This design was run with a modified .lib file in place of the original IHP SG13G2 PDK's. Gate delays, capacitances and power were changed (see the excerpt below), so these are not the results of the original IHP SG13G2. The PDK's .lef, .gds and wire RC files are unchanged.

[src/rtl/seg_capture.sv]
// Receive side of the seven-segment display link: waits for each multiplexed digit's
// active-low pattern to hold steady, decodes it back to hex and assembles the display word.
module seg_capture #(
  parameter int NDIGITS = 4,
  parameter int STABLE  = 4
) (
  input  logic                   clk,
  input  logic                   reset,
  input  logic [6:0]             seg,
  input  logic [NDIGITS-1:0]     dig_en,
  output logic [4*NDIGITS-1:0]   value,
  output logic [NDIGITS-1:0]     digit_valid,
  output logic                   err,
  output logic                   update
);

  localparam int CW = $clog2(STABLE + 1);
  localparam int IW = (NDIGITS > 1) ? $clog2(NDIGITS) : 1;

  typedef enum logic [1:0] {IDLE, COUNT, DONE} state_t;

  state_t               state;
  logic [CW-1:0]        cnt;
  logic [6:0]           s_seg;
  logic [NDIGITS-1:0]   s_en;

  logic                 onehot;
  logic                 same;
  logic [IW-1:0]        idx;
  logic [4:0]           dec;     // {legal, nibble}
  logic [3:0]           old_nib;

  // Inverse of the board encoder; anything else is not a hex glyph.
  function automatic logic [4:0] decode(input logic [6:0] p);
    case (p)
      7'h40:   decode = 5'h10;
      7'h79:   decode = 5'h11;
      7'h24:   decode = 5'h12;
      7'h30:   decode = 5'h13;
      7'h19:   decode = 5'h14;
      7'h12:   decode = 5'h15;
      7'h02:   decode = 5'h16;
      7'h78:   decode = 5'h17;
      7'h00:   decode = 5'h18;
      7'h10:   decode = 5'h19;
      7'h08:   decode = 5'h1A;
      7'h03:   decode = 5'h1B;
      7'h46:   decode = 5'h1C;
      7'h21:   decode = 5'h1D;
      7'h06:   decode = 5'h1E;
      7'h0E:   decode = 5'h1F;
      default: decode = 5'h00;
    endcase
  endfunction

  // The run length is judged on the sample entering the input register this edge, compared
  // with the one already held, so the commit lands on the edge that registers the STABLE-th sample.
  // NOTE: every always_comb output gets a default first so no path can infer a latch.
  always_comb begin
    onehot  = ($countones(~dig_en) == 1);
    same    = (seg == s_seg) && (dig_en == s_en);
    idx     = '0;
    for (int i = 0; i < NDIGITS; i++) begin
      if (!dig_en[i]) idx = IW'(i);
    end
    dec     = decode(seg);
    old_nib = value[{idx, 2'b00} +: 4];
  end

  // NOTE: sequential state uses non-blocking assignments only, so every register sees
  // the pre-edge values of the others regardless of statement order.
  always_ff @(posedge clk) begin
    if (reset) begin
      state       <= IDLE;
      cnt         <= '0;
      s_seg       <= 7'h7F;
      s_en        <= '1;
      value       <= '0;
      digit_valid <= '0;
      err         <= 1'b0;
      update      <= 1'b0;
    end else begin
      s_seg  <= seg;
      s_en   <= dig_en;
      update <= 1'b0;
      if (!onehot) begin
        state <= IDLE;
        cnt   <= '0;
      end else if (!same || state == IDLE) begin
        state <= COUNT;
        cnt   <= CW'(1);
      end else if (state == COUNT) begin
        if (cnt < CW'(STABLE)) cnt <= cnt + 1'b1;
        if (cnt == CW'(STABLE - 1)) begin
          state <= DONE;
          if (dec[4]) begin
            value[{idx, 2'b00} +: 4] <= dec[3:0];
            digit_valid[idx]         <= 1'b1;
            if (old_nib != dec[3:0] || !digit_valid[idx]) update <= 1'b1;
          end else begin
            digit_valid[idx] <= 1'b0;
            err              <= 1'b1;
          end
        end
      end
    end
  end

endmodule

[config.mk]
export PLATFORM = ihp-sg13g2
export DESIGN_NAME = seg_capture
export DESIGN_NICKNAME = d
export VERILOG_FILES = /design/src/rtl/seg_capture.sv
export SDC_FILE = /design/constraint.sdc
export NUM_CORES = 1
export LEC_CHECK = 0
export BUFFER_PORTS_ARGS = -buffer_cell sg13g2_buf_1
export CAP_MARGIN = 25
export CORE_MARGIN = 24
export CORE_UTILIZATION = 40
export CTS_CLUSTER_SIZE = 8
export DETAILED_ROUTE_END_ITERATION = 7
export LIB_FILES = /design/modified/sg13g2_stdcell_typ_1p20V_25C.lib
export PLACE_DENSITY = 0.6
export RECOVER_POWER = 50
export SYNTH_ARGS = -nofsm -noshare
export SYNTH_HDL_FRONTEND = slang
export SYNTH_SLANG_ARGS = --single-unit
[constraint.sdc]
create_clock -name clk -period 2.2 [get_ports clk]
set_input_delay 0.11 -clock clk [delete_from_list [all_inputs] [get_ports clk]]
set_output_delay 0.11 -clock clk [all_outputs]
set_load 0.01 [all_outputs]
[ihp-sg13g2_excerpts/config.mk]
# Some lines of ihp-sg13g2/config.mk
# The design's config.mk overrides what is set with ?=.
export DONT_USE_CELLS += \
sg13g2_lgcp_1 \
sg13g2_sighold \
sg13g2_slgcp_1 \
sg13g2_dfrbp_2
export MIN_ROUTING_LAYER    ?= Metal2
export MAX_ROUTING_LAYER    ?= Metal5
[ihp-sg13g2_excerpts/tech.lef]
# Some lines of ihp-sg13g2/lef/sg13g2_tech.lef
LAYER Metal2
  TYPE ROUTING ;
  DIRECTION VERTICAL ;
  PITCH 0.48 ;
  WIDTH 0.20 ;
END Metal2
LAYER Metal3
  TYPE ROUTING ;
  DIRECTION HORIZONTAL ;
  PITCH 0.42 ;
  WIDTH 0.20 ;
END Metal3
LAYER Metal4
  TYPE ROUTING ;
  DIRECTION VERTICAL ;
  PITCH 0.48 ;
  WIDTH 0.20 ;
END Metal4
LAYER Metal5
  TYPE ROUTING ;
  DIRECTION HORIZONTAL ;
  PITCH 0.42 ;
  WIDTH 0.20 ;
END Metal5
# Some lines of ihp-sg13g2/lef/sg13g2_stdcell.lef
SITE CoreSite
  CLASS CORE ;
  SIZE 0.48 BY 3.78 ;
END CoreSite
[ihp-sg13g2_excerpts/setRC.tcl]
# Some lines of ihp-sg13g2/setRC.tcl
# kohm/um and pF/um, for estimates until the routed wires are extracted.
set_layer_rc -layer Metal2 -resistance 2.53519E-03 -capacitance 1.69121E-04
set_layer_rc -layer Metal3 -resistance 1.54329E-03 -capacitance 1.82832E-04
set_layer_rc -layer Metal4 -resistance 6.31424E-04 -capacitance 1.66454E-04
set_layer_rc -layer Metal5 -resistance 6.84051E-04 -capacitance 8.57431E-05
set_wire_rc -signal -resistance 2.07259E-03 -capacitance 1.73072E-04
set_wire_rc -clock -resistance 2.48603E-03 -capacitance 1.44812E-04
[ihp-sg13g2_excerpts/modified/cells.lib]
/* Modified .lib (not the original IHP SG13G2 values) */
/* An excerpt, not the whole library; the values are the modified ones that the flow read. Cells:
   for some kinds of gate, the type with the most instances after synthesis of run 1. Some cells of
   the worst setup path after layout of run 1 are included. Some of that path's arcs have their
   delay table, with only the index points near the path's slews and loads. Where several tables fit
   an arc's edges, the slowest sets its delay; tables that set no delay on this path are left out.
   Further tables are examples, with their first few index points only. Other cells, attributes and
   tables are omitted. */
/* /design/modified/sg13g2_stdcell_typ_1p20V_25C.lib (modified) */
library (sg13g2_stdcell_typ_1p20V_25C) {
  delay_model : table_lookup;
  capacitive_load_unit (1,pf);
  leakage_power_unit : "1pW";
  time_unit : "1ns";
  voltage_unit : "1V";
  input_threshold_pct_fall : 50;
  input_threshold_pct_rise : 50;
  nom_voltage : 1.2;
  output_threshold_pct_fall : 50;
  output_threshold_pct_rise : 50;
  slew_lower_threshold_pct_fall : 20;
  slew_lower_threshold_pct_rise : 20;
  slew_upper_threshold_pct_fall : 80;
  slew_upper_threshold_pct_rise : 80;
  power_lut_template (POWER_7x7ds1) {
    variable_1 : input_transition_time;
    variable_2 : total_output_net_capacitance;
  }
  lu_table_template (TIMING_DELAY_7x7ds1) {
    variable_1 : input_net_transition;
    variable_2 : total_output_net_capacitance;
  }
  power_lut_template (passive_POWER_7x1ds1) {
    variable_1 : input_transition_time;
  }
  cell (sg13g2_a21oi_1) {
    area : 9.072;
    cell_leakage_power : 77.8444;
    pin (Y) {
      direction : "output";
      function : "!((A1*A2)+B1)";
      timing () {
        related_pin : "A1";
        timing_sense : negative_unate;
        timing_type : combinational;
        cell_rise (TIMING_DELAY_7x7ds1) {
          index_1 ("0.0186, 0.0966, 0.174");
          index_2 ("0.001, 0.0234");
          values ( \
            "0.0745872, 0.284138", \
            "0.11551, 0.335748", \
            "0.137911, 0.379139" \
          );
        }
      }
      internal_power () {
        related_pin : "B1";
        rise_power (POWER_7x7ds1) {
          index_1 ("0.0186, 0.0966, 0.174");
          index_2 ("0.001, 0.0234, 0.039");
          values ( \
            "0.00268983, 0.00322651, 0.003177", \
            "0.00261853, 0.00292801, 0.00298562", \
            "0.00280324, 0.0028362, 0.00290756" \
          );
        }
      }
    }
    pin (A1) {
      direction : "input";
      capacitance : 0.00325503;
    }
    pin (A2) {
      direction : "input";
      capacitance : 0.00329345;
    }
    pin (B1) {
      direction : "input";
      capacitance : 0.00310855;
    }
  }
  cell (sg13g2_and2_1) {
    area : 9.072;
    cell_leakage_power : 99.0792;
    pin (X) {
      direction : "output";
      function : "(A*B)";
      timing () {
        related_pin : "A";
        timing_sense : positive_unate;
        timing_type : combinational;
        cell_rise (TIMING_DELAY_7x7ds1) {
          index_1 ("0.0186, 0.0966");
          index_2 ("0.001, 0.0234, 0.039");
          values ( \
            "0.0676235, 0.137784, 0.182361", \
            "0.100457, 0.17161, 0.216109" \
          );
        }
      }
    }
    pin (A) {
      direction : "input";
      capacitance : 0.00264426;
    }
    pin (B) {
      direction : "input";
      capacitance : 0.00263756;
    }
  }
  cell (sg13g2_buf_1) {
    area : 7.2576;
    cell_leakage_power : 81.6346;
    pin (X) {
      direction : "output";
      function : "A";
    }
    pin (A) {
      direction : "input";
      capacitance : 0.00244446;
    }
  }
  cell (sg13g2_buf_4) {
    area : 14.5152;
    pin (X) {
      direction : "output";
      function : "A";
      timing () {
        related_pin : "A";
        timing_sense : positive_unate;
        timing_type : combinational;
        cell_fall (TIMING_DELAY_7x7ds1) {
          index_1 ("0.0966, 0.174, 0.3294");
          index_2 ("0.001, 0.0936");
          values ( \
            "0.153761, 0.254185", \
            "0.191769, 0.295404", \
            "0.245852, 0.356947" \
          );
        }
      }
    }
    pin (A) {
      direction : "input";
      capacitance : 0.00399832;
    }
  }
  cell (sg13g2_dfrbpq_1) {
    area : 48.9888;
    cell_leakage_power : 367.572;
    pin (Q) {
      direction : "output";
      function : "IQ";
      timing () {
        related_pin : "CLK";
        timing_sense : non_unate;
        timing_type : rising_edge;
        cell_fall (TIMING_DELAY_7x7ds1) {
          index_1 ("0.0186, 0.0966");
          index_2 ("0.001, 0.0234");
          values ( \
            "0.161999, 0.219574", \
            "0.201489, 0.259196" \
          );
        }
      }
    }
    pin (CLK) {
      direction : "input";
      capacitance : 0.00321283;
      internal_power () {
        rise_power (passive_POWER_7x1ds1) {
          index_1 ("0.0186, 0.0966, 0.174");
          values ( \
            "0.0142504, 0.013752, 0.0137861" \
          );
        }
      }
    }
    pin (D) {
      direction : "input";
      capacitance : 0.00164676;
    }
    pin (RESET_B) {
      direction : "input";
      capacitance : 0.00590053;
    }
    ff (IQ,IQN) {
      clear : "RESET_B'";
      clocked_on : "CLK";
      next_state : "D";
    }
  }
  cell (sg13g2_inv_1) {
    area : 5.4432;
    cell_leakage_power : 49.7725;
    pin (Y) {
      direction : "output";
      function : "!(A)";
      timing () {
        related_pin : "A";
        timing_sense : negative_unate;
        timing_type : combinational;
        cell_rise (TIMING_DELAY_7x7ds1) {
          index_1 ("0.0186, 0.0966, 0.174");
          index_2 ("0.001, 0.0234");
          values ( \
            "0.0374278, 0.154512", \
            "0.0724968, 0.23183", \
            "0.0900159, 0.293075" \
          );
        }
      }
    }
    pin (A) {
      direction : "input";
      capacitance : 0.00229396;
    }
  }
  cell (sg13g2_mux2_1) {
    area : 18.144;
    cell_leakage_power : 187.218;
    pin (X) {
      direction : "output";
      function : "(!S*A0)+(S*A1)";
      timing () {
        related_pin : "A0";
        timing_sense : positive_unate;
        timing_type : combinational;
        cell_rise (TIMING_DELAY_7x7ds1) {
          index_1 ("0.0186, 0.0966");
          index_2 ("0.001, 0.0234");
          values ( \
            "0.131419, 0.248891", \
            "0.190493, 0.30852" \
          );
        }
      }
    }
    pin (A0) {
      direction : "input";
      capacitance : 0.00278055;
    }
    pin (A1) {
      direction : "input";
      capacitance : 0.00288461;
    }
    pin (S) {
      direction : "input";
      capacitance : 0.00505031;
    }
  }
  cell (sg13g2_nand3_1) {
    area : 9.072;
    pin (Y) {
      direction : "output";
      function : "!(A*B*C)";
      timing () {
        related_pin : "B";
        timing_sense : negative_unate;
        timing_type : combinational;
        cell_fall (TIMING_DELAY_7x7ds1) {
          index_1 ("0.0966, 0.174, 0.3294");
          index_2 ("0.001, 0.0234, 0.039");
          values ( \
            "0.125295, 0.352443, 0.500125", \
            "0.15237, 0.402285, 0.552547", \
            "0.188876, 0.487473, 0.649401" \
          );
        }
      }
    }
    pin (A) {
      direction : "input";
      capacitance : 0.00224622;
    }
    pin (B) {
      direction : "input";
      capacitance : 0.0023474;
    }
    pin (C) {
      direction : "input";
      capacitance : 0.00232375;
    }
  }
  cell (sg13g2_nand3b_1) {
    area : 12.7008;
    cell_leakage_power : 134.524;
    pin (Y) {
      direction : "output";
      function : "!(!A_N*B*C)";
    }
    pin (A_N) {
      direction : "input";
      capacitance : 0.0017336;
    }
    pin (B) {
      direction : "input";
      capacitance : 0.00231901;
    }
    pin (C) {
      direction : "input";
      capacitance : 0.00233208;
    }
  }
  cell (sg13g2_nor2_1) {
    area : 7.2576;
    cell_leakage_power : 84.582;
    pin (Y) {
      direction : "output";
      function : "!(A+B)";
    }
    pin (A) {
      direction : "input";
      capacitance : 0.0031319;
    }
    pin (B) {
      direction : "input";
      capacitance : 0.00300663;
    }
  }
  cell (sg13g2_nor4_2) {
    area : 21.7728;
    pin (Y) {
      direction : "output";
      function : "!(A+B+C+D)";
      timing () {
        related_pin : "A";
        timing_sense : negative_unate;
        timing_type : combinational;
        cell_rise (TIMING_DELAY_7x7ds1) {
          index_1 ("0.0186, 0.0966, 0.174");
          index_2 ("0.001, 0.0468");
          values ( \
            "0.122324, 0.424725", \
            "0.150326, 0.453332", \
            "0.168645, 0.474819" \
          );
        }
      }
    }
    pin (A) {
      direction : "input";
      capacitance : 0.00593165;
    }
    pin (B) {
      direction : "input";
      capacitance : 0.00588867;
    }
    pin (C) {
      direction : "input";
      capacitance : 0.00584222;
    }
    pin (D) {
      direction : "input";
      capacitance : 0.00569999;
    }
  }
  cell (sg13g2_o21ai_1) {
    area : 9.072;
    cell_leakage_power : 68.3856;
    pin (Y) {
      direction : "output";
      function : "!((A1+A2)*B1)";
      timing () {
        related_pin : "A2";
        timing_sense : negative_unate;
        timing_type : combinational;
        cell_rise (TIMING_DELAY_7x7ds1) {
          index_1 ("0.0186, 0.0966");
          index_2 ("0.001, 0.0234");
          values ( \
            "0.108195, 0.400273", \
            "0.16261, 0.466185" \
          );
        }
      }
      timing () {
        related_pin : "B1";
        timing_sense : negative_unate;
        timing_type : combinational;
        when : "(!A1 * A2)";
        cell_fall (TIMING_DELAY_7x7ds1) {
          index_1 ("0.0186, 0.0966, 0.174");
          index_2 ("0.001, 0.0234");
          values ( \
            "0.0564851, 0.232029", \
            "0.0949396, 0.305074", \
            "0.11536, 0.367517" \
          );
        }
      }
      internal_power () {
        related_pin : "B1";
        rise_power (POWER_7x7ds1) {
          index_1 ("0.0186, 0.0966");
          index_2 ("0.001, 0.0234");
          values ( \
            "0.00203685, 0.00265452", \
            "0.00185239, 0.00237064" \
          );
        }
      }
    }
    pin (A1) {
      direction : "input";
      capacitance : 0.00404586;
    }
    pin (A2) {
      direction : "input";
      capacitance : 0.00400872;
    }
    pin (B1) {
      direction : "input";
      capacitance : 0.00385156;
    }
  }
  cell (sg13g2_or2_1) {
    area : 9.072;
    cell_leakage_power : 112.597;
    pin (X) {
      direction : "output";
      function : "(A+B)";
      timing () {
        related_pin : "A";
        timing_sense : positive_unate;
        timing_type : combinational;
        cell_rise (TIMING_DELAY_7x7ds1) {
          index_1 ("0.0186, 0.0966, 0.174");
          index_2 ("0.001, 0.0234");
          values ( \
            "0.102587, 0.222661", \
            "0.170225, 0.291251", \
            "0.213845, 0.336452" \
          );
        }
      }
    }
    pin (A) {
      direction : "input";
      capacitance : 0.00207375;
    }
    pin (B) {
      direction : "input";
      capacitance : 0.00192958;
    }
  }
  cell (sg13g2_tiehi) {
    area : 7.2576;
    cell_leakage_power : 35.4203;
    pin (L_HI) {
      direction : "output";
      function : "1";
    }
  }
  cell (sg13g2_xor2_1) {
    area : 14.5152;
    cell_leakage_power : 125.676;
    pin (X) {
      direction : "output";
      function : "(A^B)";
      timing () {
        related_pin : "B";
        timing_sense : positive_unate;
        timing_type : combinational;
        when : "!A";
        cell_fall (TIMING_DELAY_7x7ds1) {
          index_1 ("0.0186, 0.0966");
          index_2 ("0.001, 0.0234");
          values ( \
            "0.126305, 0.221327", \
            "0.174998, 0.272273" \
          );
        }
      }
    }
    pin (A) {
      direction : "input";
      capacitance : 0.00551546;
    }
    pin (B) {
      direction : "input";
      capacitance : 0.00493019;
    }
  }
}
# results with the modified .lib
==> Use of the excerpt's cells after synthesis of run 1 <==
{ "synth_cell_usage": {"columns": ["lib_cell", "n", "total_area_um2"], "rows": [
  ["dfrbpq_1", 38, 1861.6],
  ["a21oi_1", 23, 208.7],
  ["o21ai_1", 23, 208.7],
  ["nor2_1", 18, 130.6],
  ["xor2_1", 14, 203.2],
  ["or2_1", 14, 127.0],
  ["nand3b_1", 12, 152.4],
  ["nand3_1", 12, 108.9],
  ["buf_1", 10, 72.6],
  ["mux2_1", 8, 145.2],
  ["and2_1", 6, 54.4],
  ["inv_1", 6, 32.7],
  ["tiehi", 1, 7.3],
  ["types not in the excerpt (22)", 91, 952.4],
  ["total", 276, 4265.5]
]} }

==> Worst setup path after layout of run 1, arc by arc <==
With extracted wires. A load is pins plus wire; the timer also models wire resistance, so a delay can differ from the table's value at that load.
{ "layout_path_start": {"path_type": "register to register", "launch_clk_at_ns": 0.3924} }
{ "layout_path_arcs": {"columns": ["lib_cell", "pins", "edges", "wire_delay_in_ns", "input_slew_ns", "load_pF", "cell_delay_ns", "t_out_ns"], "rows": [
  ["dfrbpq_1", "CLK->Q", "rise->fall", 0.0000, 0.0781, 0.0054, 0.2033, 0.5957],
  ["xor2_1", "B->X", "fall->fall", 0.0000, 0.0274, 0.0089, 0.1654, 0.7611],
  ["nor4_2", "A->Y", "fall->rise", 0.0001, 0.1472, 0.0093, 0.2178, 0.9791],
  ["nand3_1", "B->Y", "rise->fall", 0.0002, 0.1595, 0.0047, 0.1880, 1.1672],
  ["buf_4", "A->X", "fall->fall", 0.0000, 0.1363, 0.0265, 0.2012, 1.3685],
  ["nor2_1", "B->Y", "fall->rise", 0.0004, 0.0579, 0.0067, 0.0906, 1.4595],
  ["nand3_1", "A->Y", "rise->fall", 0.0001, 0.1280, 0.0082, 0.1994, 1.6590],
  ["buf_4", "A->X", "fall->fall", 0.0001, 0.1632, 0.0395, 0.2290, 1.8881],
  ["o21ai_1", "A2->Y", "fall->rise", 0.0008, 0.0734, 0.0047, 0.1954, 2.0843],
  ["o21ai_1", "B1->Y", "rise->fall", 0.0000, 0.1615, 0.0024, 0.1270, 2.2114]
]} }
{ "layout_capture": {"arrival_time_ns": 2.2114, "required_ns": 2.4488, "setup_slack_ns": 0.2374} }

# results with the modified .lib
==> results.ini, run 1 <==
[floorplan]
dieArea_mm2 = 0.0229
core_mm2 = 0.0101
tap_cells = 0
num_rows = 26
die_h_um = 151
initial_utilization_pct = 42.1
die_w_um = 151
io_pins = 35

[route]
drt_iter0_drc = 152
routedWlPerCell_um = 22.2
viasPerCell = 5.38
first_pass_iters = 4
vias = 2202
drc_errors = 0
wirelength_um = 9070
ant_nets = 0

[sta]
fin_ws_ns = 0.237
drv_fanout = 0
clock_skew_ns = 0.0129
rsz0062_at_grt = false
relSlewSlack_pct = 83.3
max_freq_ghz = 0.510
worst_pin_slew_ns = 0.420
finalCritPeriodShare_pct = 89.2
fin_crit_ns = 1.96
slew_viol_final = 0
hold_slack_ns = 0.128
finalHoldViolCount = 0
setup_viol = 0

[clocking]
cts.htree.levels = 3
cts_made_buffers = 9
cts.path.max_buffers = 2
insertion_delay_ns = 0.39
cts_sinks = 38
root_buffer = buf_4
clk_pin_slew_ns = 0.08
cts_tree = done
hold_buffers = 0

[placement]
dp_hpwl_um = 7200
portBuffers = 34
dp_slack_ns = -0.118
gp_congestion = 0.472

[setup_path]
cp_max_fo = 8
required_ns = 2.45
critPathArrivalTime_ns = 2.21
endpoint_kind = register
start_kind = register
critPathKind = register to register

[layout]
antennaDiodeCount = 0
syn_to_final_growth_pct = 26.4
drive_gt1_share_pct = 10.0
layout_commonest_cell = buf_1
fin_util_pct = 53.2
nets = 422
final_cell_mix = buf_1, dfrbpq_1, tiehi

[yosys]
synth_flop_cell = dfrbpq_1
yosysWarnings = 1
ys_ff_latch = 38
syn_avg_cell_area_um2 = 15.5
ys_seq_area_share_pct = 43.6
syn-cell-area_mm2 = 0.00427
postSynthCellCount = 276
synth_cell_types = 35

[run]
drv_cap = 0

[pwr]
powerDensity_mw_per_mm2 = 340
leakagePower_uw = 0.204
ir_drop_mv = 3.92

[global_route]
grt-ovfl-total = 0
antenna_found_initial = 0
grt_max_degree = 9
grt_pass1_wl_um = 14500
grt_pass1_vias = 2318
gr-usage-all-layers_pct = 5.52

[status]
outcome = finished, final reports clean

[worst_hold_path]
min_path_type = input pin to register

==> per-stage QoR <==
| step | power, µW | cell area, µm² | setup TNS, ns | instances |
|---|---|---|---|---|
| floorplan | 1330 | 4530 | 0 | 313 |
| global placement | 1380 | 5200 | -1.22 | 396 |
| detailed placement | 1380 | 5200 | -1.23 | 396 |
| CTS | 1850 | 5350 | 0 | 407 |
| global route | 1890 | 5390 | 0 | 409 |
| finish | 1830 | 5390 | 0 | 409 |
==> Yosys cell counts, drive strengths merged, types with 2 or more instances <==
master   n  area [µm²]
a21o     4        50.8
a21oi   23         209
a22oi    3        32.5
and2     6        54.4
and3     2        25.4
and4     2        30.8
buf     18         189
dfrbpq  38        1860
inv      7        43.5
mux2     8         145
nand2   12        94.3
nand2b   6        54.4
nand3   12         109
nand3b  12         152
nand4    4        43.5
nor2    19         142
nor2b   17         154
nor3    16         145
nor4     6        65.3
o21ai   23         209
or2     17         160
or4      2        29.0
xnor2    2        29.0
xor2    14         203
==> cells by family after synthesis <==
kind of cell    synth area share (%)
compound gates                  12.1
other cells                    0.170
simple gates                    29.8
buf+inv                         5.44
mux                             3.40
flops                           43.6
xor+xnor                        5.44
==> path summary, 6_finish.rpt <==
| path | from | end | slack [ns] | depth (start not counted) |
|---|---|---|---|---|
| worst min-delay path | reset | value[12]$_SDFFE_PP0P_ | 0.13 | 2 |
| worst max register to register | s_seg[4]$_SDFF_PP1_ | value[2]$_SDFFE_PP0P_ | 0.24 | 9 |
| worst min register to register | value[4]$_SDFFE_PP0P_ | value[4]$_SDFFE_PP0P_ | 0.36 | 2 |
| worst max-delay path | s_seg[4]$_SDFF_PP1_ | value[2]$_SDFFE_PP0P_ | 0.24 | 9 |
==> routing by layer <==
metal / vias up / global-route usage, % / share of wire [%] / wire [µm]
Metal5: - / 0 / 0.066 / 6
Metal3: 23 / 9.51 / 48 / 4370
Metal1: 1212 / - / - / -
Metal4: 2 / 0 / 1.0 / 92
Metal2: 965 / 12.9 / 51 / 4600
==> cell type report <==
cell class                 count  area, µm²
tie                           38        276
inverter                       7       43.5
timing repair buffer         103        887
sequential                    38       1860
multi-input combinational    212       2180
clock buffer                  11        149
fill                         603       4750
==> worst max-delay path, stage by stage (launching register included) <==
cell and delay [ns]:
dfrbpq_1 0.20, xor2_1 0.17, nor4_2 0.22, nand3_1 0.19, buf_4 0.20, nor2_1 0.09
nand3_1 0.20, buf_4 0.23, o21ai_1 0.20, o21ai_1 0.13
==> power breakdown <==
group,total [µW],switching (µW),internal (µW)
Sequential,1190,3.18,1190
Combinational,170,73.6,96.6
Clock,471,179,291
Total,1830,256,1580
==> sequential cells by signal, indices dropped and copies added, names as in the netlist <==
| signal | cells |
|---|---|
| cnt | 3 |
| digit_valid | 4 |
| err | 1 |
| s_en | 4 |
| s_seg | 7 |
| state | 2 |
| update | 1 |
| value | 16 |
==> what timing repair did <==
action | in CTS | in global routing
resized for setup | 0 | 1
setup buffers | 0 | 2
setup endpoints to repair | 0 | 8
No activity file was read; power rests on OpenSTA's default activity.
==> inputs of run 2 (changes only) <==
--- a/config.mk
+++ b/config.mk
@@ -8,12 +8,13 @@
 export BUFFER_PORTS_ARGS = -buffer_cell sg13g2_buf_1
 export CAP_MARGIN = 25
 export CORE_MARGIN = 24
-export CORE_UTILIZATION = 40
+export CORE_UTILIZATION = 50
 export CTS_CLUSTER_SIZE = 8
 export DETAILED_ROUTE_END_ITERATION = 7
 export LIB_FILES = /design/modified/sg13g2_stdcell_typ_1p20V_25C.lib
-export PLACE_DENSITY = 0.6
+export PLACE_DENSITY = 0.73
 export RECOVER_POWER = 50
+export REMOVE_ABC_BUFFERS = 1
 export SYNTH_ARGS = -nofsm -noshare
 export SYNTH_HDL_FRONTEND = slang
 export SYNTH_SLANG_ARGS = --single-unit
# results with the modified .lib
==> results.ini, run 2 (synthesized netlist as in run 1, its figures left out) <==
[clocking]
cts.htree.levels = 3  ; unchanged
root_buffer = buf_4
cts_made_buffers = 9  ; unchanged
hold_buffers = 0  ; unchanged
insertion_delay_ns = 0.39  ; about the same
cts.path.max_buffers = 2  ; unchanged
cts_tree = done
cts_sinks = 38  ; unchanged
clk_pin_slew_ns = 0.07  ; about the same

[sta]
max_freq_ghz = 0.495  ; -2.8%
clock_skew_ns = 0.00307  ; -0.00979 ns
drv_fanout = 0  ; unchanged
slew_viol_final = 0  ; unchanged
rsz0062_at_grt = false
worst_pin_slew_ns = 0.455  ; +0.0351 ns
finalCritPeriodShare_pct = 91.8  ; +2.6 points
finalHoldViolCount = 0  ; unchanged
fin_crit_ns = 2.02  ; +0.0564 ns
setup_viol = 0  ; unchanged
relSlewSlack_pct = 81.9  ; -1.4 points

[layout]
largest_reg_flops = 16  ; unchanged
fin_util_pct = 65.7  ; +13 points
final_area_mm2 = 0.00526  ; -2.4%
reg_top3 = value (16), s_seg (7)
antennaDiodeCount = 0  ; unchanged
final_cell_mix = buf_1, dfrbpq_1, tiehi
nets = 409  ; -3.1%
layout_commonest_cell = buf_1
fin_cells = 396  ; -3.2%
regMostFlops = value
fillerInstances = 427  ; -29%
syn_to_final_growth_pct = 23.4
drive_gt1_share_pct = 9.60  ; -0.43 points

[global_route]
antenna_found_initial = 0  ; unchanged
grt_pass1_vias = 2310  ; -0.35%
grt-ovfl-total = 0  ; unchanged
gr-usage-all-layers_pct = 6.54  ; +1.0 points
grt_max_degree = 9  ; unchanged
grt_pass1_wl_um = 14500  ; +0.10%

[placement]
dp.cells = 384  ; -3.0%
dp_hpwl_um = 7310  ; +1.5%
gp_congestion = 0.488  ; +3.3%
portBuffers = 34  ; unchanged
dpl-instance-area_mm2 = 0.00508  ; -2.3%

[status]
outcome = finished, final reports clean

[setup_path]
crit_chain = buf_1 -> buf_1 -> nor3_1 -> a21o_1 -> nand3_1 -> nand4_1 -> buf_2 -> nor2_2 -> or4_1 -> a21oi_1
start_kind = input pin
critPathArrivalTime_ns = 2.27  ; +0.06 ns
critPathKind = input pin to register
max_stage_delay_ns = 0.43  ; +0.20 ns
cp_num_buf_inv = 3  ; +1
required_ns = 2.45  ; about the same
cp_max_fo = 7  ; -1
cp_top_family = simple AND/OR/NAND/NOR gates
endpoint_kind = register
path_common_cell = buf_1
crit_path_top_delay_cell = or4_1

[pwr]
p_switching_uw = 251  ; -2.1%
p_sw_share_pct = 13.8  ; -0.19 points
leakagePower_uw = 0.128  ; -37%
p_int_uw = 1570  ; -0.51%
pwr-share-seq_pct = 65.6  ; +0.6 points
clkPwrFrac_pct = 25.5  ; -0.2 points
combPwrFrac_pct = 9.0  ; -0.3 points
ir_drop_mv = 2.92  ; -25%
powerDensity_mw_per_mm2 = 346  ; +1.7%

[floorplan]
die_w_um = 140  ; -7.2%
die_h_um = 140  ; -7.2%
dieArea_mm2 = 0.0197  ; -14%
num_rows = 23  ; -12%
io_pins = 35  ; unchanged
tap_cells = 0  ; unchanged
core_mm2 = 0.00801  ; -21%
initial_utilization_pct = 53.2  ; +11 points

[route]
drt_iter0_drc = 156  ; +2.6%
first_pass_iters = 4  ; unchanged
dr_wl_metal3_um = 4090  ; -6.5%
ant_nets = 0  ; unchanged
drc_errors = 0  ; unchanged
vias = 2199  ; -0.14%
metal2_length_um = 4800  ; +4.5%
wirelength_um = 9000  ; -0.68%
routedWlPerCell_um = 22.7  ; +2.6%
viasPerCell = 5.55  ; +3.1%
wl_metal4_um = 111  ; +21%

[worst_hold_path]
min_path_type = input pin to register

[run]
drv_cap = 0  ; unchanged

==> run 2: changes by cell type in the layout (fill, tap and decap cells not counted) <==
cell	previous run	this run
buf_1	83	74
buf_2	8	11
buf_4	20	13
nor4_1	5	4
nor4_2	1	2
==> run 2: cell type report <==
cell class / count / area (µm²) / share of cell area, %
inverters: 7 / 43.5 / 0.827
flip-flops and latches: 38 / 1860 / 35.4
clock buffers: 11 / 149 / 2.83
tie cells: 38 / 276 / 5.24
multi-input cells: 212 / 2190 / 41.5
repair buffers: 90 / 748 / 14.2
==> run 2: worst register-to-register path: stages (launching register included) <==
cell and delay (ns):
dfrbpq_1 0.20, inv_1 0.08, and3_2 0.17, nand3_1 0.42
nor2_1 0.16, nand3_1 0.24, buf_4 0.24, o21ai_1 0.19
o21ai_1 0.15
==> run 2: stage by stage <==
step / hold slack (ns) / worst slack (ns) / total power, µW / TNS (ns)
finish: 0.0844 / 0.181 / 1820 / 0
floorplan: 0.171 / 0.0775 / 1300 / 0
global route: 0.127 / 0.00656 / 1870 / 0
CTS: 0.0972 / 0.0534 / 1820 / 0
detailed placement: 0.341 / -0.145 / 1370 / -0.964
global placement: 0.334 / -0.0957 / 1370 / -0.263
==> run 2: per-layer routing <==
| layer | up-vias | share of wire [%] | global-route usage [%] |
|---|---|---|---|
| Metal5 | - | 0 | 0 |
| Metal4 | 0 | 1.2 | 0 |
| Metal3 | 33 | 45 | 10.8 |
| Metal2 | 977 | 53 | 15.9 |
| Metal1 | 1189 | - | - |
==> run 2: power groups by stage <==
stage	clock (µW)	combinational [µW]	sequential, µW
floorplan	0	83.5	1220
global placement	0	156	1220
detailed placement	0	158	1220
CTS	470	159	1190
global route	502	177	1190
finish	463	164	1190
==> run 2: timing repair <==
item,4_1_cts,5_1_grt
endpoints found under the setup margin,0,9
setup buffers,0,1
resized for setup,0,3
==> run 2: path summary, 6_finish.rpt <==
check                        startpoint                     endpoint  slack (ns)  cells past startpoint
setup / recovery                 seg[4]            update$_SDFF_PP0_        0.18                     10
setup reg to reg  state[1]$_SDFFE_PP0P_        value[2]$_SDFFE_PP0P_        0.19                      8
hold / removal                    reset  digit_valid[3]$_SDFFE_PP0P_        0.08                      2
hold reg to reg        err$_SDFFE_PP0P_             err$_SDFFE_PP0P_        0.36                      2
==> inputs of run 3 (changes only) <==
--- a/config.mk
+++ b/config.mk
@@ -8,13 +8,12 @@
 export BUFFER_PORTS_ARGS = -buffer_cell sg13g2_buf_1
 export CAP_MARGIN = 25
 export CORE_MARGIN = 24
-export CORE_UTILIZATION = 50
+export CORE_UTILIZATION = 35
 export CTS_CLUSTER_SIZE = 8
 export DETAILED_ROUTE_END_ITERATION = 7
 export LIB_FILES = /design/modified/sg13g2_stdcell_typ_1p20V_25C.lib
-export PLACE_DENSITY = 0.73
+export PLACE_DENSITY = 0.54
 export RECOVER_POWER = 50
-export REMOVE_ABC_BUFFERS = 1
 export SYNTH_ARGS = -nofsm -noshare
 export SYNTH_HDL_FRONTEND = slang
 export SYNTH_SLANG_ARGS = --single-unit
# results with the modified .lib
==> results.ini, run 3 (synthesized netlist as in run 1, its figures left out) <==
[sta]
finalCritPeriodShare_pct = 90.8  ; -0.94 points
rsz0062_at_grt = true
worst_pin_slew_ns = 0.473  ; +0.0185 ns
fin_crit_ns = 2.00  ; -0.0206 ns
clock_skew_ns = 0.0129  ; +0.00988 ns
hold_slack_ns = 0.175  ; +0.0910 ns
drv_fanout = 0  ; unchanged
slew_viol_final = 0  ; unchanged
max_freq_ghz = 0.500  ; +1.0%
relSlewSlack_pct = 81.1  ; -0.74 points
fin_setup_tns_ns = 0  ; unchanged
setup_viol = 0  ; unchanged
finalHoldViolCount = 0  ; unchanged
fin_ws_ns = 0.202  ; +0.0206 ns

[global_route]
grt_max_degree = 9  ; unchanged
grt_pass1_vias = 2333  ; +1.0%
gr-usage-all-layers_pct = 5.52  ; -1.0 points
antenna_found_initial = 0  ; unchanged
grt_pass1_wl_um = 15100  ; +4.6%
grt-ovfl-total = 0  ; unchanged

[layout]
nets = 416  ; +1.7%
syn_to_final_growth_pct = 24.0
seqCellArea_mm2 = 0.00186  ; unchanged
largest_reg_flops = 16  ; unchanged
layout_commonest_cell = buf_1
fillerInstances = 757  ; +77%
regMostFlops = value
multi_input_area_mm2 = 0.00218  ; -0.33%
reg_top3 = value (16), s_seg (7)
antennaDiodeCount = 0  ; unchanged
final_cell_mix = buf_1, dfrbpq_1, tiehi
fin_cells = 403  ; +1.8%
drive_gt1_share_pct = 8.93  ; -0.66 points

[clocking]
insertion_delay_ns = 0.40  ; about the same
cts.htree.levels = 3  ; unchanged
cts_made_buffers = 9  ; unchanged
cts.path.max_buffers = 2  ; unchanged
root_buffer = buf_4
clk_pin_slew_ns = 0.08  ; about the same
cts_sinks = 38  ; unchanged
hold_buffers = 0  ; unchanged
cts_tree = done

[placement]
dp.cells = 390  ; +1.6%
dp_slack_ns = -0.212  ; -0.0665 ns
gp_congestion = 0.492  ; +0.92%
portBuffers = 34  ; unchanged
dp_hpwl_um = 7410  ; +1.3%

[setup_path]
endpoint_kind = register
required_ns = 2.48  ; +0.03 ns
start_kind = register
critPathArrivalTime_ns = 2.28  ; about the same
critPathKind = register to register
cp_max_fo = 7  ; unchanged

[route]
first_pass_iters = 4  ; unchanged
wl_metal4_um = 193  ; +74%
drc_errors = 0  ; unchanged
wirelength_um = 9220  ; +2.4%
highest_layer = Metal4
ant_nets = 0  ; unchanged
vias = 2166  ; -1.5%
viasPerCell = 5.37  ; -3.2%
routedWlPerCell_um = 22.9  ; +0.59%
dr_wl_metal3_um = 4390  ; +7.3%
drt_iter0_drc = 147  ; -5.8%
metal2_length_um = 4640  ; -3.5%

[floorplan]
tap_cells = 0  ; unchanged
die_w_um = 158  ; +13%
die_h_um = 158  ; +13%
io_pins = 35  ; unchanged
core_mm2 = 0.0116  ; +45%
dieArea_mm2 = 0.0251  ; +27%
num_rows = 28  ; +22%
initial_utilization_pct = 36.7  ; -17 points

[pwr]
powerDensity_mw_per_mm2 = 344  ; -0.46%
leakagePower_uw = 0.259  ; +100%
ir_drop_mv = 3.47  ; +19%

[status]
outcome = finished, final reports clean

[run]
drv_cap = 0  ; unchanged

[worst_hold_path]
min_path_type = input pin to register

-- run 3: timing repair --
item | in CTS | in global routing
resized for setup | 1 | 1
setup buffers | 1 | 1
pin swaps | 1 | 2
endpoints found under the setup margin | 4 | 6
-- run 3: report_power, final --
| part | switching [µW] | total (µW) | internal [µW] |
|---|---|---|---|
| registers | 2.97 | 1190 | 1190 |
| clock network | 178 | 470 | 291 |
| logic | 72.5 | 159 | 86.1 |
-- run 3: per-stage QoR --
| stage | power (µW) | area, µm² | util [%] |
|---|---|---|---|
| 2_1_floorplan | 1330 | 4530 | - |
| 3_3_place_gp | 1370 | 5110 | 43.9 |
| 3_5_place_dp | 1370 | 5110 | 43.9 |
| 4_1_cts | 1830 | 5280 | 45.4 |
| 5_1_grt | 1880 | 5290 | 45.5 |
| 6_report | 1820 | 5290 | 45.5 |
-- run 3: routing by layer --
metal	global-route usage (%)	vias to the layer above
Metal5	0	-
Metal4	0	0
Metal3	9.37	37
Metal2	13.1	930
Metal1	-	1199
-- run 3: critical path, stage by stage (launching register included) --
cell and delay, ns:
dfrbpq_1 0.20, xor2_1 0.18, nor4_2 0.22, nand3_1 0.20
buf_4 0.21, nor2_2 0.06, nand3_1 0.15, buf_4 0.20
or2_1 0.26, a21o_1 0.21
-- run 3: final timing paths --
path                      startpoint                    end  slack [ns]  depth (start not counted)
setup / recovery  s_en[1]$_SDFF_PP1_  value[1]$_SDFFE_PP0P_        0.20                          9
hold / removal                seg[4]    s_seg[4]$_SDFF_PP1_        0.18                          2
setup reg to reg  s_en[1]$_SDFF_PP1_  value[1]$_SDFFE_PP0P_        0.20                          9
hold reg to reg     err$_SDFFE_PP0P_       err$_SDFFE_PP0P_        0.34                          2
-- run 3: final cells by class --
type,instances,area share (%)
multi-input combinational,212,41.2
sequential,38,35.2
timing repair buffer,97,14.8
tie,38,5.21
clock buffer,11,2.81
inverter,7,0.823
